`src/rtl/if_fetch_unit.sv`:
```
// Instruction-fetch stage: owns the PC, keeps one imem request in flight, presents the IF/ID bundle.
// Optional one-entry skid buffer for responses landing during a stall: define FETCH_SKID_EN.
//
// state | meaning
// FETCH | request imem at pc
// WAIT  | response for pc_inflight still owed
// HOLD  | issue blocked by downstream backpressure
// DROP  | response owed after a redirect, discarded on arrival

module if_fetch_unit #(
    parameter logic [31:0] RESET_PC = 32'h0000_0000
) (
    input  logic        clk,
    input  logic        rst,
    input  logic        pipeline_stop,
    input  logic        control_hazard,
    input  logic [31:0] redirect_pc,
    output logic        imem_req,
    output logic [31:0] imem_addr,
    input  logic        imem_ready,
    input  logic        imem_rvalid,
    input  logic [31:0] imem_rdata,
    output logic        if_valid,
    output logic [31:0] if_inst,
    output logic [31:0] if_pc,
    output logic [31:0] if_pc4
);

    typedef enum logic [1:0] {S_FETCH, S_WAIT, S_HOLD, S_DROP} state_t;

    state_t      r_state;
    state_t      w_state_nxt;
    logic [31:0] r_pc;
    logic [31:0] r_pc_inflight;
    logic        r_if_valid;
    logic [31:0] r_if_inst;
    logic [31:0] r_if_pc;
    logic [31:0] r_if_pc4;

    logic        w_rsp;
    logic        w_issue_ok;
    logic        w_req;
    logic        w_blocked_nxt;
    logic        w_if_valid_nxt;
    logic        w_out_load;
    logic [31:0] w_out_inst;
    logic [31:0] w_out_pc;
    logic [31:0] w_redirect_aligned;

`ifdef FETCH_SKID_EN
    logic        r_sk_valid;
    logic [31:0] r_sk_inst;
    logic [31:0] r_sk_pc;
    logic        w_sk_valid_nxt;
    logic        w_sk_load;
    logic        w_out_from_sk;
`endif

    assign w_rsp              = (r_state == S_WAIT) && imem_rvalid;
    assign w_redirect_aligned = redirect_pc & 32'hFFFF_FFFC;

`ifdef FETCH_SKID_EN
    assign w_issue_ok = !r_sk_valid;
`else
    assign w_issue_ok = !(r_if_valid && pipeline_stop);
`endif

    // Where the next output/skid contents come from; redirect overrides in the register block.
    always_comb begin
        w_if_valid_nxt = r_if_valid;
        w_out_load     = 1'b0;
        w_out_inst     = imem_rdata;
        w_out_pc       = r_pc_inflight;
`ifdef FETCH_SKID_EN
        w_sk_valid_nxt = r_sk_valid;
        w_sk_load      = 1'b0;
        w_out_from_sk  = 1'b0;
        if (!pipeline_stop) begin
            if (r_sk_valid) begin
                w_if_valid_nxt = 1'b1;
                w_out_load     = 1'b1;
                w_out_from_sk  = 1'b1;
                w_sk_valid_nxt = w_rsp;
                w_sk_load      = w_rsp;
            end else begin
                w_if_valid_nxt = w_rsp;
                w_out_load     = w_rsp;
            end
        end else if (w_rsp) begin
            if (!r_if_valid) begin
                w_if_valid_nxt = 1'b1;
                w_out_load     = 1'b1;
            end else begin
                w_sk_valid_nxt = 1'b1;
                w_sk_load      = 1'b1;
            end
        end
        if (w_out_from_sk) begin
            w_out_inst = r_sk_inst;
            w_out_pc   = r_sk_pc;
        end
        w_blocked_nxt = w_sk_valid_nxt;
`else
        if (w_rsp) begin
            w_if_valid_nxt = 1'b1;
            w_out_load     = 1'b1;
        end else if (!pipeline_stop) begin
            w_if_valid_nxt = 1'b0;
        end
        w_blocked_nxt = w_if_valid_nxt && pipeline_stop;
`endif
    end

    always_comb begin
        w_state_nxt = r_state;
        w_req       = 1'b0;
        case (r_state)
            S_FETCH: begin
                if (w_issue_ok) begin
                    w_req = 1'b1;
                    if (imem_ready) w_state_nxt = S_WAIT;
                end else begin
                    w_state_nxt = S_HOLD;
                end
            end
            S_WAIT:  if (imem_rvalid) w_state_nxt = w_blocked_nxt ? S_HOLD : S_FETCH;
            S_HOLD:  if (w_issue_ok) w_state_nxt = S_FETCH;
            S_DROP:  if (imem_rvalid) w_state_nxt = S_FETCH;
            default: w_state_nxt = S_FETCH;
        endcase
        // A request still owed after this edge must be drained before the new pc is fetched.
        if (control_hazard) begin
            if (((r_state == S_WAIT || r_state == S_DROP) && !imem_rvalid) || (w_req && imem_ready))
                w_state_nxt = S_DROP;
            else
                w_state_nxt = S_FETCH;
        end
    end

    assign imem_req  = w_req && !rst;
    assign imem_addr = r_pc;
    assign if_valid  = r_if_valid;
    assign if_inst   = r_if_inst;
    assign if_pc     = r_if_pc;
    assign if_pc4    = r_if_pc4;

    always_ff @(posedge clk or posedge rst) begin
        if (rst) begin
            r_state       <= S_FETCH;
            r_pc          <= RESET_PC;
            r_pc_inflight <= RESET_PC;
            r_if_valid    <= 1'b0;
            r_if_inst     <= 32'h0;
            r_if_pc       <= 32'h0;
            r_if_pc4      <= 32'h0;
        end else begin
            r_state <= w_state_nxt;
            if (w_req && imem_ready) r_pc_inflight <= r_pc;
            if (control_hazard)      r_pc <= w_redirect_aligned;
            else if (w_rsp)          r_pc <= r_pc_inflight + 32'd4;
            r_if_valid <= w_if_valid_nxt && !control_hazard;
            if (w_out_load && !control_hazard) begin
                r_if_inst <= w_out_inst;
                r_if_pc   <= w_out_pc;
                r_if_pc4  <= w_out_pc + 32'd4;
            end
        end
    end

`ifdef FETCH_SKID_EN
    always_ff @(posedge clk or posedge rst) begin
        if (rst) begin
            r_sk_valid <= 1'b0;
            r_sk_inst  <= 32'h0;
            r_sk_pc    <= 32'h0;
        end else begin
            r_sk_valid <= w_sk_valid_nxt && !control_hazard;
            if (w_sk_load && !control_hazard) begin
                r_sk_inst <= imem_rdata;
                r_sk_pc   <= r_pc_inflight;
            end
        end
    end
`endif

endmodule

```
`config.mk`:
```
export PLATFORM = asap7
export DESIGN_NAME = if_fetch_unit
export DESIGN_NICKNAME = d
export VERILOG_FILES = /design/src/rtl/if_fetch_unit.sv
export SDC_FILE = /design/constraint.sdc
export NUM_CORES = 1
export LEC_CHECK = 0
export BUFFER_PORTS_ARGS = -buffer_cell BUFx2_ASAP7_75t_R
export CAP_MARGIN = 40
export CORE_ASPECT_RATIO = 2
export CORE_MARGIN = 1.2
export CORE_UTILIZATION = 45
export CORNER = BC
export DETAILED_ROUTE_END_ITERATION = 16
export PLACE_DENSITY_LB_ADDON = 0.05
export SLEW_MARGIN = 20
export SYNTH_ARGS = -nofsm -noshare
export SYNTH_HDL_FRONTEND = slang
export SYNTH_SLANG_ARGS = --single-unit
```
`constraint.sdc`:
```
# times in ps, capacitances in fF
create_clock -name clk -period 1085 [get_ports clk]
set_input_delay 108.5 -clock clk [delete_from_list [all_inputs] [get_ports clk]]
set_output_delay 108.5 -clock clk [all_outputs]
set_load 1 [all_outputs]
```
==> results.yml, run 1 <==
sta:
  worst_slew_pin_slew_ps: 135.3
  worst_hold_slack_ps: 38.05
  final_worst_clock_skew_ps: 6.750
  timing.final.crit_period_ps: 307.9
  grt_setup_unrepaired: "false"
  fin_tns_setup_ps: 0
  timing.final.hold_violations: 0
  worst_slack_ps: 777.1
  layout_worst_path_cycle_share: 0.2837
  slew_viol_final: 0
  endpoints_failing_setup: 0
  max_frequency_mhz: 3248
  worst_slew_margin_rel: 0.5772
floorplan:
  floorplan.rows: 81
  top_level_ports: 200
  die_w_um: 13.46
  coreArea_um2: 240.9
  start_util: 0.4572
  die_y_um: 24.53
  die-area_um2: 330.2
cts:
  clkTransAtPathRegs_ps: 10
  depth_of_the_cts_h_tree: 4
  ctsHoldBuffers: 0
  tritoncts.num_buffers: 17
  clk-insertion-delay-late_ps: 61
  tritoncts_num_sinks: 161
  clock_tree_from_tritoncts: "built"
  clock_path_buffers: 2
  post-cts-setup-buffers: 0
  ctsResizeCount: 0
  cts-root-buf: "BUFx8_ASAP7_75t_R"
synth:
  synthDistinctLibCells: 31
  synth.yosys.warnings: 1
  postSynthRegisterBits: 161
  ys_dominant_reg_cell: "DFFASRHQNx1_ASAP7_75t_R"
  post_synthesis_area_per_instance_um2: 0.1517
  yosys.area.top_type_share: 0.5541
  post_synth_inst_count: 726
  mappedNetlistArea_um2: 110.2
  async_flop_share: 1.000
  post-synth-top-count-cell: "DFFASRHQNx1_ASAP7_75t_R"
  synth.top_cells.by_area: "DFFASRHQNx1_ASAP7_75t_R (55%), OA21x2_ASAP7_75t_R (9.3%), INVx1_ASAP7_75t_R (5.3%), NAND2x1_ASAP7_75t_R (5.2%), OR2x2_ASAP7_75t_R (3.1%)"
  post_synth_and_or_nand_nor_area_fraction: 0.1473
  post_synth_fa_ha_maj_area_fraction: 0
  yosys-top-cells-count: "DFFASRHQNx1_ASAP7_75t_R (161), INVx1_ASAP7_75t_R (134), OA21x2_ASAP7_75t_R (100)"
  synth_comb_area_leader: "compound AO/OA/AOI/OAI gates"
  synth_sequential_area_ratio: 0.5541
  synth_compound_gate_area_share: 0.1842
  post_synth_xor_area_fraction: 0.02766
  netlist.top_cell.by_area: "DFFASRHQNx1_ASAP7_75t_R"
cells_and_area:
  flow.area_growth_from_synthesis_pct: 29.16
  finalInstanceArea_um2: 142.3
  final_cells: 1239
  utilization: 0.5905
  antenna_cells_inserted: 0
  drive_gt1_frac: 0.4178
  design.final.nets: 1134
power_and_ir_drop:
  vdd.ir_drop.worst_mv: 3.763
  power.density_mw_per_mm2: 7981
  static-leakage-power_nw: 70.12
  power_mw: 1.135
global_route:
  grt_usage: 0.09300
  overflow: 0
  maximum_number_of_pins_on_one_net_before_global_route_repair: 77
  via_count_of_the_first_global_routing_pass: 7199
  grt_pass1_wl_um: 3886
setup_path:
  cp.arrival_ps: 199
  r2r_cells: 5
  cp_cell_sequence: "BUFx2, INVx3, AND3x1, BUFx2"
  timing.critical_path.fanout_max: 27
  cp_slowest_cell: "AND3x1_ASAP7_75t_R"
  crit_path_max_incr_delay_ps: 29
  cp-endpoint: "imem_req"
  register_to_register_setup_slack_ps: 813
  r2r-start: "r_pc_inflight[2]"
  timing.critical_path.from: "rst"
  worstSetupStartpointType: "input pin"
  required_ps: 977
  worstSetupPathType: "in2out"
  end_kind: "output pin"
  cpMostUsedCell: "BUFx2_ASAP7_75t_R"
  reg2reg_to: "imem_addr[29]"
min_path:
  worst_hold_startpoint: "if_pc4[30]"
  hold_path.class: "reg2reg"
place:
  port-buffer-count: 197
  gp_congestion: 0.5416
  dp_hpwl_um: 1817
  place.detailed.instances: 1207
  dp_slack_ps: 750.6
  placedInstanceArea_um2: 135.0
flow_run:
  max_cap_violations: 0
route:
  drt_pass1_iterations: 4
  detailedRoute.firstIterationViolations: 175
  drt_wl_total_um: 2506
  drt-vias-per-instance: 6.178
  detailroute.via_count: 7654
  postRouteAntennaNets: 0
  detail_route.wl_per_cell_um: 2.023
  drc: 0
outcome:
  outcome: "finished, final reports clean"
[routing by layer]
metal	part of all wire	vias up	track usage	routed length, um
M3	0.52	406	0.1948	1293
M5	0.037	2	0.03133	93
M7	0	-	0	0
M2	0.35	4317	0.1911	879
M4	0.095	86	0.03827	239
M1	-	2843	-	-
M6	0	0	0	0
[how the worst min path moves through the flow]
stage / endpoint / slack [ps] / depth (start not counted)
after floorplan: if_pc4[30] / 37 / 1
after CTS: if_pc4[30] / 39 / 1
after global placement: if_pc4[30] / 38 / 1
after detailed placement: if_pc4[30] / 38 / 1
after global routing: if_pc4[30] / 40 / 1
final: if_pc4[30] / 38 / 1
[layout by cell type (no fill, tap or decap), drive strengths merged, types with 6 or more instances in the layout]
master,n
BUF,229
AND2,28
AO22,6
AO222,16
DFFASRHQN,161
OAI21,11
AO21,37
NAND2,65
NOR2,6
AO221,8
OA21,100
OR2,39
XOR2,16
OR3,11
TIEHI,161
INV,144
AND3,9
OR4,13
[power by group]
group / leakage (nW) / switching (mW) / total (mW) / internal, mW
registers: 19.2 / 0.0701 / 0.435 / 0.365
logic: 43.9 / 0.186 / 0.426 / 0.240
clock network: 7.01 / 0.102 / 0.275 / 0.173
total: 70.1 / 0.358 / 1.14 / 0.777
[sequential cells by signal (all words and copies together) (netlist names)]
register,count
if_pc,32
if_valid,1
if_pc4,30
imem_addr,32
r_pc_inflight,32
r_state,2
if_inst,32
[logic make-up after synthesis]
kind of cell           Yosys count
other                            1
AO/OA/AOI/OAI                  184
AND/OR/NAND/NOR                179
buffers and inverters          182
flip-flops                     161
XOR/XNOR                        19
[worst max-delay path, delay by kind of cell]
family	cells	cell delay, ps
buffers and inverters	3	51
and+or+nand+nor	1	29
[area by class of cell]
cell class | count | area (um2)
fill | 1387 | 98.65
sequential | 161 | 61.03
multi-input combinational | 382 | 39.77
timing repair buffer | 207 | 16.58
tie | 161 | 7.042
clock buffer | 22 | 6.357
inverter | 134 | 5.890
tap | 162 | 4.724
clock inverter | 10 | 0.8748
Note: power is estimated with default switching activity, not from simulation.
==> run 2: changes to the inputs <==
==> constraint.sdc (replaced) <==
# times in ps, capacitances in fF
create_clock -name clk -period 249 [get_ports clk]
set_input_delay 24.9 -clock clk [delete_from_list [all_inputs] [get_ports clk]]
set_output_delay 24.9 -clock clk [all_outputs]
set_load 1 [all_outputs]
==> run 2 against run 1 <==
  * Clock power grew to 4.0 times the previous value
  * Via count is 8.5% higher
  * Critical path depth increased by 1
  * Total power increased to 4.4 times the previous value
  * Clock skew down 0.92 ps
  * Worst setup slack worse by 760 ps
  * Largest cell class unchanged
==> results.yml, run 2 (synthesis gave the netlist of run 1 again) <==
place:
  port-buffer-count: 197
  gp_congestion: 0.5558
  place.detailed.instances: 1240
  dp_hpwl_um: 1919
cts:
  tritoncts.num_buffers: 17
  tritoncts_num_sinks: 161
  clk-insertion-delay-late_ps: 61
  cts-root-buf: "BUFx8_ASAP7_75t_R"
  clock_tree_from_tritoncts: "built"
  depth_of_the_cts_h_tree: 4
  ctsResizeCount: 0
  post-cts-setup-buffers: 0
  clock_path_buffers: 2
  clkTransAtPathRegs_ps: 10
setup_path:
  timing.critical_path.fanout_max: 42
  end_kind: "flop"
  cp-endpoint: "if_inst[18]"
  worstSetupPathType: "reg2reg"
  cp.arrival_ps: 277
  reg2reg_to: "if_inst[18]"
  required_ps: 292
  r2r_cells: 5
  register_to_register_setup_slack_ps: 14
  worstSetupStartpointType: "flop"
  timing.critical_path.from: "r_state[0]"
  r2r-start: "r_state[0]"
floorplan:
  coreArea_um2: 240.9
  die-area_um2: 330.2
  floorplan.rows: 81
  die_y_um: 24.53
  top_level_ports: 200
  die_w_um: 13.46
  start_util: 0.4572
route:
  detail_route.wirelength.m2_um: 910
  postRouteAntennaNets: 0
  detailroute.wirelength.m4_um: 216
  wl_m3_um: 1420
  detailedRoute.firstIterationViolations: 152
  drc: 0
  drt_wl_total_um: 2641
  drt_pass1_iterations: 4
  detail_route.wl_per_cell_um: 1.910
  drt-vias-per-instance: 6.007
  detailroute.via_count: 8308
sta:
  endpoints_failing_setup: 0
  layout_worst_path_cycle_share: 0.9427
  max_frequency_mhz: 4260
  timing.final.hold_violations: 0
  grt_setup_unrepaired: "false"
  final_worst_clock_skew_ps: 5.831
  worst_slew_pin_slew_ps: 140.7
  timing.final.crit_period_ps: 234.7
  fin_tns_setup_ps: 0
  slew_viol_final: 0
  worst_slew_margin_rel: 0.5602
global_route:
  maximum_number_of_pins_on_one_net_before_global_route_repair: 49
  overflow: 0
  via_count_of_the_first_global_routing_pass: 7984
  grt_usage: 0.09886
  grt_pass1_wl_um: 4175
flow_run:
  max_cap_violations: 0
cells_and_area:
  flow.area_growth_from_synthesis_pct: 37.99
  most-common-layout-cells: "BUFx2_ASAP7_75t_R (312), DFFASRHQNx1_ASAP7_75t_R (161), TIEHIx1_ASAP7_75t_R (161), INVx1_ASAP7_75t_R (133), OA21x2_ASAP7_75t_R (100)"
  drive_gt1_frac: 0.4865
  layout.cells.most_common: "BUFx2_ASAP7_75t_R"
  antenna_cells_inserted: 0
  design.final.nets: 1280
  fillerInstances: 1310
  final_cells: 1383
power_and_ir_drop:
  static-leakage-power_nw: 75.39
  vdd.ir_drop.worst_mv: 16.79
  power.density_mw_per_mm2: 32960
outcome:
  outcome: "finished, final reports clean"
min_path:
  hold_path.class: "in2reg"
-- run 2: cell count changes in the layout (fill, tap and decap cells not counted), moves of 2 or more --
cell and change:
BUFx12_ASAP7_75t_R -3, INVx5_ASAP7_75t_R -3, BUFx3_ASAP7_75t_R +35, BUFx6f_ASAP7_75t_R +2, BUFx16f_ASAP7_75t_R -4, INVx4_ASAP7_75t_R +2, BUFx2_ASAP7_75t_R +115
-- run 2: cell type report --
class                           instances  area (um2)  area share
Multi-Input combinational cell        382       39.77      0.2617
Tie cell                              161       7.042     0.04633
Sequential cell                       161       61.03      0.4015
Clock inverter                          8      0.6707    0.004412
Tap cell                              162       4.724     0.03108
Clock buffer                           22       5.978     0.03933
Timing Repair Buffer                  353       26.89      0.1769
Inverter                              134       5.890     0.03875
-- run 2: worst max-delay path, cell delays in order (launching register included) --
cell and delay (ps):
DFFASRHQNx1_ASAP7_75t_R 48, INVx1_ASAP7_75t_R 20, AND3x1_ASAP7_75t_R 33, AND2x4_ASAP7_75t_R 41
BUFx3_ASAP7_75t_R 34, OA21x2_ASAP7_75t_R 22
-- run 2: layer usage --
layer / global-route usage / vias to the layer above / share of wire
M7: 0 / - / 0
M6: 0 / 0 / 0
M5: 0.03275 / 0 / 0.035
M4: 0.03069 / 94 / 0.082
M3: 0.2181 / 449 / 0.54
M2: 0.1987 / 4632 / 0.34
M1: - / 3133 / -
-- run 2: timing repair --
action                     4_1_cts  5_1_grt
setup endpoints to repair        0        0
hold buffers                   109        4
hold endpoints to repair        67        4
-- run 2: how the worst min path moves through the flow --
stage,startpoint,end,slack [ps],depth (start not counted)
6_report,redirect_pc[18],imem_addr[18],1,4
5_1_grt,imem_rdata[31],if_inst[31],0.1,4
4_1_cts,imem_rdata[6],if_inst[6],0.02,4
3_5_place_dp,if_pc4[30],if_pc4[30],38,1
3_3_place_gp,if_pc4[30],if_pc4[30],38,1
2_1_floorplan,redirect_pc[30],imem_addr[30],27,2
-- run 2: report_power, final --
part / internal, mW / total (mW) / switching [mW]
sequential: 1.59 / 1.79 / 0.202
clock: 0.694 / 1.11 / 0.420
combinational: 1.15 / 2.10 / 0.954
total: 3.43 / 5.01 / 1.58
-- run 2: metrics by stage --
| stage | util | hold WS (ps) | setup slack [ps] | instance area [um2] | total power [mW] |
|---|---|---|---|---|---|
| after floorplan | - | 26.81 | 3.638 | 117.2 | 3.244 |
| after global placement | 0.5678 | 38.27 | 18.38 | 136.8 | 3.878 |
| after detailed placement | 0.5691 | 38.46 | 17.15 | 137.1 | 3.888 |
| after CTS | 0.6297 | 0.02298 | 14.44 | 151.7 | 5.046 |
| after global routing | 0.6309 | 0.09535 | 7.559 | 152.0 | 5.189 |
| final | 0.6309 | 1.417 | 14.27 | 152.0 | 5.009 |
==> run 3: changes to the inputs <==
==> constraint.sdc (replaced) <==
# times in ps, capacitances in fF
create_clock -name clk -period 205 [get_ports clk]
set_input_delay 20.5 -clock clk [delete_from_list [all_inputs] [get_ports clk]]
set_output_delay 20.5 -clock clk [all_outputs]
set_load 1 [all_outputs]
==> run 3 against run 2 <==
  * The flow now finishes with violations (negative setup slack)
  * Sequential share of layout area shrank 1.4 points
  * Utilization up 2.3 points
  * Flip-flop and latch count did not move
  * Final cell count rose by 4.5%
  * Wire length increased by 3.6%
==> results.yml, run 3 (synthesis gave the netlist of run 1 again) <==
outcome:
  outcome: "finished with violations"
  violations: "negative setup slack"
sta:
  layout_worst_path_cycle_share: 1.083
  worst_slew_margin_rel: 0.4894
  worst_slack_ps: -16.98
  timing.final.crit_period_ps: 222.0
  slew_viol_final: 0
  timing.final.hold_violations: 0
  final_worst_clock_skew_ps: 8.883
  worst_slew_pin_slew_ps: 163.4
  grt_setup_unrepaired: "true"
  max_frequency_mhz: 4505
  endpoints_failing_setup: 37
setup_path:
  timing.critical_path.fanout_max: 6
  r2r_cells: 5
  worstSetupPathType: "reg2reg"
  cp.arrival_ps: 267
  r2r-start: "r_pc_inflight[12]"
  register_to_register_setup_slack_ps: -17
  required_ps: 250
  timing.critical_path.from: "r_pc_inflight[12]"
  reg2reg_to: "imem_addr[29]"
  end_kind: "flop"
  worstSetupStartpointType: "flop"
cts:
  depth_of_the_cts_h_tree: 4
  clk-insertion-delay-late_ps: 63
  tritoncts.num_buffers: 17
  cts-root-buf: "BUFx8_ASAP7_75t_R"
  clock_tree_from_tritoncts: "built"
  clock_path_buffers: 2
  clkTransAtPathRegs_ps: 10
  tritoncts_num_sinks: 161
power_and_ir_drop:
  power.density_mw_per_mm2: 39810
  vdd.ir_drop.worst_mv: 20.11
  power_mw: 6.271
  static-leakage-power_nw: 80.56
global_route:
  overflow: 0
  grt_pass1_wl_um: 4292
  via_count_of_the_first_global_routing_pass: 8252
  grt_usage: 0.1013
  maximum_number_of_pins_on_one_net_before_global_route_repair: 72
route:
  drt_pass1_iterations: 4
  drc: 0
  wl_m3_um: 1441
  detailroute.via_count: 8710
  detailedRoute.firstIterationViolations: 98
  detail_route.wl_per_cell_um: 1.894
  detailroute.wirelength.m4_um: 271
  detail_route.wirelength.m2_um: 923
  postRouteAntennaNets: 0
  drt-vias-per-instance: 6.028
  drt_wl_total_um: 2737
floorplan:
  top_level_ports: 200
  die_y_um: 24.53
  floorplan.rows: 81
  die_w_um: 13.46
  die-area_um2: 330.2
  coreArea_um2: 240.9
  start_util: 0.4572
cells_and_area:
  antenna_cells_inserted: 0
  most-common-layout-cells: "BUFx2_ASAP7_75t_R (348), DFFASRHQNx1_ASAP7_75t_R (161), TIEHIx1_ASAP7_75t_R (161), INVx1_ASAP7_75t_R (132), OA21x2_ASAP7_75t_R (100)"
  utilization: 0.6538
  flow.area_growth_from_synthesis_pct: 42.99
  layout.cells.most_common: "BUFx2_ASAP7_75t_R"
  design.final.nets: 1340
  drive_gt1_frac: 0.5144
place:
  dp_hpwl_um: 1954
  gp_congestion: 0.5517
  dp_slack_ps: -16.35
  port-buffer-count: 197
flow_run:
  max_cap_violations: 0
min_path:
  hold_path.class: "in2async"
[run 3: cell count changes in the layout (fill, tap and decap cells not counted), moves of 3 or more]
cell                change
BUFx3_ASAP7_75t_R      +19
BUFx2_ASAP7_75t_R      +36
INVx5_ASAP7_75t_R       +4
BUFx6f_ASAP7_75t_R      +3
[run 3: power breakdown]
group	internal, mW	switching (mW)	total [mW]
combinational	1.49	1.23	2.72
sequential	1.93	0.216	2.15
clock	0.865	0.539	1.40
[run 3: layout make-up]
cell class | count | area [um2]
sequential | 161 | 61.03
multi-input combinational | 383 | 40.20
clock inverter | 10 | 0.9185
fill | 1370 | 83.41
timing repair buffer | 412 | 31.65
tie | 161 | 7.042
tap | 162 | 4.724
inverter | 134 | 5.905
clock buffer | 22 | 6.036
[run 3: metrics by stage]
step	TNS (ps)	hold WS, ps	cells	cell area [um2]
2_1_floorplan	-671.6	22.41	886	117.2
4_1_cts	-254.4	0.1619	1437	156.5
5_1_grt	-491.8	0.6368	1445	157.5
3_5_place_dp	-313.8	30.35	1259	138.7
3_3_place_gp	-306.8	30.65	1259	138.7
6_report	-314.6	2.273	1445	157.5
[run 3: routing by layer]
layer	global-route usage	up-vias	share of wire
M3	0.2168	542	0.53
M1	-	3257	-
M5	0.03240	0	0.036
M4	0.03538	93	0.099
M6	0	0	0
M7	0	-	0
M2	0.2100	4818	0.34
[run 3: worst max path at each step]
stage | to | cells after the start | slack [ps]
final | imem_addr[29] | 5 | -17
after global placement | imem_addr[29] | 5 | -16
after detailed placement | imem_addr[29] | 5 | -16
after global routing | imem_addr[31] | 7 | -21
after floorplan | imem_addr[21] | 8 | -36
after CTS | imem_addr[23] | 5 | -15
[run 3: repair_timing]
action / 4_1_cts / 5_1_grt
pin swaps: 21 / 6
setup endpoints to repair: 42 / 44
cloned: 1 / 1
hold buffers: 142 / 7
gates resized for setup: 3 / 6
setup buffers: 3 / 0
endpoints found under the hold margin: 84 / 8
[run 3: worst max-delay path, cell delays in order, from the launching register on]
cell	delay, ps
DFFASRHQNx1_ASAP7_75t_R	41
OR5x1_ASAP7_75t_R	42
OR4x2_ASAP7_75t_R	45
OR4x1_ASAP7_75t_R	31
XOR2x2_ASAP7_75t_R	25
AO222x2_ASAP7_75t_R	19
